## src/rtl/btn_pkg.sv

```systemverilog
// Shared types and defaults for the pushbutton debouncer.
// Optional feature macro: BTN_DEBOUNCE_HOLD_REPEAT_EN (hold-to-repeat press pulses).
package btn_pkg;

    typedef enum logic [1:0] {
        IDLE,
        PRESS_WAIT,
        PRESSED,
        RELEASE_WAIT
    } db_state_t;

    localparam int unsigned DEBOUNCE_CYCLES_DEF = 10000;
    localparam int unsigned REPEAT_DELAY_DEF    = 5000000;
    localparam int unsigned REPEAT_PERIOD_DEF   = 1000000;

    // Counter width able to hold 0..n-1, never narrower than one bit.
    function automatic int unsigned cnt_width(input int unsigned n);
        return (n > 2) ? $clog2(n) : 1;
    endfunction

endpackage

```

## src/rtl/debounce_channel.sv

```systemverilog
// One pushbutton channel: 2-flop synchroniser, debounce FSM, saturating
// stability counter and registered level/press/release outputs.
// Optional feature macro: BTN_DEBOUNCE_HOLD_REPEAT_EN adds auto-repeat
// press pulses while the button stays accepted as pressed.
module debounce_channel
    import btn_pkg::*;
#(
    parameter int unsigned DEBOUNCE_CYCLES = DEBOUNCE_CYCLES_DEF,
    parameter int unsigned REPEAT_DELAY    = REPEAT_DELAY_DEF,
    parameter int unsigned REPEAT_PERIOD   = REPEAT_PERIOD_DEF
) (
    input  logic i_clk,
    input  logic i_rst,
    input  logic i_raw,
    output logic o_level,
    output logic o_press,
    output logic o_release
);

    localparam int unsigned CNT_W = cnt_width(DEBOUNCE_CYCLES);
    localparam logic [CNT_W-1:0] CNT_LAST = CNT_W'(DEBOUNCE_CYCLES - 1);

    logic             r_sync1;
    logic             r_sync2;
    db_state_t        r_state;
    db_state_t        w_state_nxt;
    logic [CNT_W-1:0] r_cnt;
    logic [CNT_W-1:0] w_cnt_nxt;
    logic             r_level;
    logic             r_press;
    logic             r_release;
    logic             w_level_nxt;
    logic             w_accept_press;
    logic             w_release_nxt;
    logic             w_press_nxt;

    // Two-flop synchroniser; the FSM only ever looks at r_sync2.
    always_ff @(posedge i_clk or posedge i_rst) begin
        if (i_rst) begin
            r_sync1 <= 1'b0;
            r_sync2 <= 1'b0;
        end else begin
            r_sync1 <= i_raw;
            r_sync2 <= r_sync1;
        end
    end

    // State, counter and registered outputs.
    always_ff @(posedge i_clk or posedge i_rst) begin
        if (i_rst) begin
            r_state   <= IDLE;
            r_cnt     <= '0;
            r_level   <= 1'b0;
            r_press   <= 1'b0;
            r_release <= 1'b0;
        end else begin
            r_state   <= w_state_nxt;
            r_cnt     <= w_cnt_nxt;
            r_level   <= w_level_nxt;
            r_press   <= w_press_nxt;
            r_release <= w_release_nxt;
        end
    end

    // Next-state logic: a change is accepted only after the synchronised
    // input has held its new value for DEBOUNCE_CYCLES consecutive samples.
    always_comb begin
        w_state_nxt    = r_state;
        w_cnt_nxt      = r_cnt;
        w_accept_press = 1'b0;
        w_release_nxt  = 1'b0;
        case (r_state)
            IDLE: begin
                if (r_sync2) begin
                    w_state_nxt = PRESS_WAIT;
                    w_cnt_nxt   = '0;
                end
            end
            PRESS_WAIT: begin
                if (!r_sync2) begin
                    w_state_nxt = IDLE;
                end else if (r_cnt == CNT_LAST) begin
                    w_state_nxt    = PRESSED;
                    w_accept_press = 1'b1;
                end else begin
                    w_cnt_nxt = r_cnt + CNT_W'(1);
                end
            end
            PRESSED: begin
                if (!r_sync2) begin
                    w_state_nxt = RELEASE_WAIT;
                    w_cnt_nxt   = '0;
                end
            end
            RELEASE_WAIT: begin
                if (r_sync2) begin
                    w_state_nxt = PRESSED;
                end else if (r_cnt == CNT_LAST) begin
                    w_state_nxt   = IDLE;
                    w_release_nxt = 1'b1;
                end else begin
                    w_cnt_nxt = r_cnt + CNT_W'(1);
                end
            end
            default: begin
                w_state_nxt = IDLE;
                w_cnt_nxt   = '0;
            end
        endcase
        w_level_nxt = (w_state_nxt == PRESSED) || (w_state_nxt == RELEASE_WAIT);
    end

`ifdef BTN_DEBOUNCE_HOLD_REPEAT_EN
    localparam int unsigned RPT_MAX = (REPEAT_DELAY > REPEAT_PERIOD) ? REPEAT_DELAY : REPEAT_PERIOD;
    localparam int unsigned RPT_W   = cnt_width(RPT_MAX);

    logic [RPT_W-1:0] r_rpt;
    logic [RPT_W-1:0] w_rpt_nxt;
    logic [RPT_W-1:0] w_rpt_limit;
    logic             r_rpt_first;
    logic             w_rpt_first_nxt;
    logic             w_rpt_hit;

    // Repeat counter: restarts only on a fresh acceptance, freezes outside
    // PRESSED, so a release bounce back into PRESSED keeps the cadence.
    always_comb begin
        w_rpt_nxt       = r_rpt;
        w_rpt_first_nxt = r_rpt_first;
        w_rpt_hit       = 1'b0;
        w_rpt_limit     = r_rpt_first ? RPT_W'(REPEAT_PERIOD - 1) : RPT_W'(REPEAT_DELAY - 1);
        if ((r_state == PRESS_WAIT) && (w_state_nxt == PRESSED)) begin
            w_rpt_nxt       = '0;
            w_rpt_first_nxt = 1'b0;
        end else if ((r_state == PRESSED) && r_sync2) begin
            if (r_rpt == w_rpt_limit) begin
                w_rpt_hit       = 1'b1;
                w_rpt_nxt       = '0;
                w_rpt_first_nxt = 1'b1;
            end else begin
                w_rpt_nxt = r_rpt + RPT_W'(1);
            end
        end
    end

    // Repeat counter registers.
    always_ff @(posedge i_clk or posedge i_rst) begin
        if (i_rst) begin
            r_rpt       <= '0;
            r_rpt_first <= 1'b0;
        end else begin
            r_rpt       <= w_rpt_nxt;
            r_rpt_first <= w_rpt_first_nxt;
        end
    end

    assign w_press_nxt = w_accept_press | w_rpt_hit;
`else
    logic w_unused_rpt;
    assign w_unused_rpt = ^{REPEAT_DELAY, REPEAT_PERIOD};
    assign w_press_nxt  = w_accept_press;
`endif

    assign o_level   = r_level;
    assign o_press   = r_press;
    assign o_release = r_release;

endmodule

```

## src/rtl/btn_debounce.sv

```systemverilog
// Debouncer for NUM_BTN raw pushbuttons: one independent channel per bit,
// producing a clean level plus one-cycle press and release pulses.
// Optional feature macro: BTN_DEBOUNCE_HOLD_REPEAT_EN (auto-repeat on hold).
module btn_debounce
    import btn_pkg::*;
#(
    parameter int unsigned NUM_BTN         = 4,
    parameter int unsigned DEBOUNCE_CYCLES = DEBOUNCE_CYCLES_DEF,
    parameter int unsigned REPEAT_DELAY    = REPEAT_DELAY_DEF,
    parameter int unsigned REPEAT_PERIOD   = REPEAT_PERIOD_DEF
) (
    input  logic               clk,
    input  logic               rst,
    input  logic [NUM_BTN-1:0] btn_raw,
    output logic [NUM_BTN-1:0] btn_level,
    output logic [NUM_BTN-1:0] btn_press,
    output logic [NUM_BTN-1:0] btn_release
);

    for (genvar g = 0; g < NUM_BTN; g++) begin : g_ch
        debounce_channel #(
            .DEBOUNCE_CYCLES (DEBOUNCE_CYCLES),
            .REPEAT_DELAY    (REPEAT_DELAY),
            .REPEAT_PERIOD   (REPEAT_PERIOD)
        ) u_ch (
            .i_clk     (clk),
            .i_rst     (rst),
            .i_raw     (btn_raw[g]),
            .o_level   (btn_level[g]),
            .o_press   (btn_press[g]),
            .o_release (btn_release[g])
        );
    end

endmodule

```

## config.mk

```make
export PLATFORM = asap7
export DESIGN_NAME = btn_debounce
export DESIGN_NICKNAME = d
export VERILOG_FILES = /design/src/rtl/btn_pkg.sv /design/src/rtl/debounce_channel.sv /design/src/rtl/btn_debounce.sv
export SDC_FILE = /design/constraint.sdc
export NUM_CORES = 1
export LEC_CHECK = 0
export BUFFER_PORTS_ARGS = -buffer_cell BUFx2_ASAP7_75t_R
export CAP_MARGIN = 20
export CORE_MARGIN = 1
export CORE_UTILIZATION = 35
export CORNER = BC
export CTS_BUF_LIST = BUFx16f_ASAP7_75t_R
export CTS_CLUSTER_DIAMETER = 25
export CTS_CLUSTER_SIZE = 30
export DETAILED_ROUTE_END_ITERATION = 16
export HOLD_SLACK_MARGIN = 5.0
export PLACE_DENSITY_LB_ADDON = 0.1
export RECOVER_POWER = 50
export SLEW_MARGIN = 20
export SYNTH_ARGS = -nofsm -noshare
export SYNTH_HDL_FRONTEND = slang
export SYNTH_SLANG_ARGS = --single-unit
```

## constraint.sdc

```tcl
# times in ps, capacitances in fF
create_clock -name clk -period 269 [get_ports clk]
set_input_delay 13.45 -clock clk [delete_from_list [all_inputs] [get_ports clk]]
set_output_delay 13.45 -clock clk [all_outputs]
set_load 5 [all_outputs]
```

==> impl_results.md <==
- Max H-tree Level: 3
- Reg-to-reg slack, setup: about 34 ps
- Critical path's top delay family: simple AND/OR/NAND/NOR gates
- Die Y: around 15 um
- Final setup fails: 0
- CP Data Required Time: slightly below 300 ps
- Port bufs: 17
- Switch Pwr: between 0.2 and 0.3 mW
- CTS buffer count: 9
- Buf/Inv on CP: 0
- Crit Path Category: reg -> reg
- HP Start: btn_raw[2]
- Avg Vias per Cell: 6.60
- Leakage: around 32 nW
- R2r endpoint: g_ch[0].u_ch.r_cnt[12]$_DFFE_PP0P_
- CTS tree: done
- Synthesized area: 62.6 sq um
- RSZ-0062 raised after global routing: false
- Hold WC Path Type: in -> reg
- Final Hold Vio Count: 0
- Hold Path Depth: 4
- Largest net degree at the start of global routing: 39
- Setup WS pre-CTS: 38.2 ps
- I/O Pins: 18
- Combinational power share: between 10% and 20%
- M4 routed WL: 54 um
- First-pass GRT wire length: 1.82 mm
- Layout cell share with drive strength beyond 1: 19.9%
- Fmax achieved: 4250 MHz
- Reg2reg start: g_ch[0].u_ch.r_cnt[2]$_DFFE_PP0P_
- M2 Routed Length: approximately 470 um
- Gr usage total: between 5 and 6%
- Routed wire length per instance: 1.66 um
- Clk Latency, worst-skew pair: roughly 38 ps
- Internal: ~0.67 mW
- Status: complete, no violations
- Final WS setup: ~34 ps
- PwrDens: between 10000 and 15000 nW/um^2
- Worst-case reg-to-reg path depth: 5
- Commonest register cell after synthesis: DFFASRHQNx1
- Initial core utilization: between 30 and 40%
- Max Cap Violations: 0
- Worst vdd ir: between 5000 and 6000 uV
- Distinct cells, synth: 37
- WP data arrival: roughly 260 ps
- Setup_tns: 0 ps
- Cell breakdown of the critical path: OR5x1 > OR5x1 > OR3x1 > XOR2x2 > AND2x2
- Synth Instances: approximately 440
- Die Width: roughly 15 um
- Antenna Violating Nets Remaining: 0
- Period utilization: between 80% and 90%
- Core box area: between 150 and 200 sq um
- Num rows: just under 50
- Fin. max-slew vios: 0
- GR Overflow Total: 0
- CP most frequent cell: OR5x1
- Post-synthesis average cell area: around 0.14 sq um
- Sequential area share after synthesis: 48.4%
- Post-synth ARST share: 100%
- DRT Wirelength: 1.08 mm
- Max Root-Sink Buffers: 2
- Filler cell count: around 900
- Clock power frac: between 50% and 60%
- Hpwl dp: about 750 um
- Startpoint types: register
- Minimum clock period: 235 ps
- Vias in the first global route: ~4000
- Crit Path Max Fanout: 5
- Seq cells post-synth: 80
- Pre-Repair DR Iteration Count: 3
- Die ar.: about 240 sq um
- Switching Share: 30.7%
- Sequential share of power: between 30% and 40%
- Critical Path Sink Type: register
- Final setup skew: between 3 and 4 ps
- Final RePlAce weighted congestion: about 0.55
- Via count: around 4300
- Residual DRC: 0
- Worst-Margin Slew: ~240 ps
- Initial DRC count: 69
- Hold Path End: g_ch[2].u_ch.r_sync1$_DFF_PP0_
- Area growth, synth to finish: 17.2%
- Max-Slew Margin vs Limit: 24.4%
- Synthesis Warnings: 1
- Clock-pin slew on the worst setup and hold paths: 9 ps
- Ant. Diodes: 0
- Fin nets: approximately 550
- Root Driver: BUFx16f
- CTS sink count: 80
- WL M3: 524 um
- Slowest stage delay, CP: ~54 ps
- CTS resizes: 0
- Max stage delay cell, worst path: DFFASRHQNx1
- Post-CTS setup buffers: 0
[synth_stat cells, types with 2 or more instances]
master | number | area [sq um]
BUFx2 | 21 | 1.53
AND4x1 | 20 | 2.04
OR2x2 | 13 | 1.14
AOI21x1 | 11 | 1.28
OR4x1 | 8 | 0.816
OR5x1 | 14 | 1.63
OR3x1 | 25 | 2.19
DFFASRHQNx1 | 80 | 30.3
INVx1 | 70 | 3.06
BUFx6f | 2 | 0.292
AND5x1 | 7 | 0.816
XNOR2x2 | 3 | 0.481
OA21x2 | 16 | 1.63
NAND2x1 | 20 | 1.75
XOR2x2 | 5 | 0.802
AND3x1 | 21 | 1.84
NOR2x1 | 21 | 1.84
OA211x2 | 3 | 0.350
AO21x1 | 21 | 1.84
OAI22x1 | 7 | 1.02
OAI21x1 | 15 | 1.75
AND2x2 | 8 | 0.700
OR4x2 | 2 | 0.233
AO221x1 | 7 | 1.02
NOR3x1 | 4 | 0.642
[through the flow]
stage / std cells / hold slack (ps) / power, mW / utilization (%) / instance area, sq um
after floorplan: 515 / 3.48 / 0.446 / - / 66.1
after global placement: 617 / 14.5 / 0.462 / 39.3 / 69.3
after detailed placement: 617 / 14.6 / 0.464 / 39.3 / 69.3
after CTS: 646 / 8.41 / 0.974 / 41.7 / 73.5
after global routing: 646 / 9.04 / 0.997 / 41.6 / 73.4
final: 646 / 10.8 / 0.966 / 41.6 / 73.4
[power groups by stage]
stage                     clock (mW)  sequential [mW]  combinational, mW
after floorplan                    0            0.343              0.104
after global placement             0            0.343              0.119
after detailed placement           0            0.344              0.120
after CTS                      0.510            0.339              0.125
after global routing           0.524            0.341              0.132
final                          0.502            0.339              0.124
[per-layer routing]
layer	vias up	GRT usage [%]	share of wire (%)
M1	1641	-	-
M2	2458	14.7	44
M3	144	11.3	49
M4	20	1.38	5.0
M5	0	1.86	2.0
M6	0	0	0
M7	-	0	0
[worst register-to-register path, stage by stage (launching register included)]
cell and delay [ps]:
DFFASRHQNx1 54, OR5x1 45, OR5x1 46, OR3x1 33, XOR2x2 28, AND2x2 14
[area by class of cell]
cell class	count	area (sq um)	share of cell area (%)
Clock buffer	9	2.89	3.93
Clock inverter	7	0.394	0.536
Inverter	71	3.12	4.25
Multi-Input combinational cell	259	27.1	36.9
Sequential cell	80	30.3	41.3
Tap cell	98	2.86	3.89
Tie cell	80	3.50	4.77
Timing Repair Buffer	42	3.21	4.37
[what timing repair did]
item                       4_1_cts  5_1_grt
hold buffers                    13        0
setup endpoints to repair        0        0
hold endpoints to repair         8        0
[kinds of logic (layout without fill, tap and decap cells)]
family	Yosys count	after routing	share of synthesized area (%)
simple gates	165	165	25.4
buf+inv	96	129	8.22
compound gates	86	86	15.8
flops	80	80	48.4
xor+xnor	8	8	2.05
other cells	1	80	0.0698
[flip-flops by register name, indices dropped and copies added (netlist names)]
| signal | cells |
|---|---|
| g_ch.u_ch.o_level | 4 |
| g_ch.u_ch.o_press | 4 |
| g_ch.u_ch.o_release | 4 |
| g_ch.u_ch.r_cnt | 56 |
| g_ch.u_ch.r_state | 4 |
| g_ch.u_ch.r_sync1 | 4 |
| g_ch.u_ch.r_sync2 | 4 |
[layout by cell type (no fill, tap or decap), types with 13 or more instances in the layout]
cell type and n:
DFFASRHQNx1 80, BUFx2 32, OR2x2 13, AO21x1 21, TIEHIx1 80, OA21x2 16
NAND2x1 20, OR3x1 25, AND3x1 21, AND4x1 20, OR5x1 14, OAI21x1 15
INVx1 73, NOR2x1 21
[how the worst max path moves through the flow]
stage | from | slack, ps | endpoint | depth (start not counted)
floorplan | g_ch[0].u_ch.r_cnt[1]$_DFFE_PP0P_ | 42 | g_ch[0].u_ch.r_cnt[12]$_DFFE_PP0P_ | 5
global placement | g_ch[0].u_ch.r_cnt[2]$_DFFE_PP0P_ | 40 | g_ch[0].u_ch.r_cnt[12]$_DFFE_PP0P_ | 5
detailed placement | g_ch[0].u_ch.r_cnt[2]$_DFFE_PP0P_ | 38 | g_ch[0].u_ch.r_cnt[12]$_DFFE_PP0P_ | 5
CTS | g_ch[0].u_ch.r_cnt[2]$_DFFE_PP0P_ | 35 | g_ch[0].u_ch.r_cnt[12]$_DFFE_PP0P_ | 5
global route | g_ch[0].u_ch.r_cnt[2]$_DFFE_PP0P_ | 28 | g_ch[0].u_ch.r_cnt[12]$_DFFE_PP0P_ | 5
finish | g_ch[0].u_ch.r_cnt[2]$_DFFE_PP0P_ | 34 | g_ch[0].u_ch.r_cnt[12]$_DFFE_PP0P_ | 5
(Power assumes the default switching activity.)
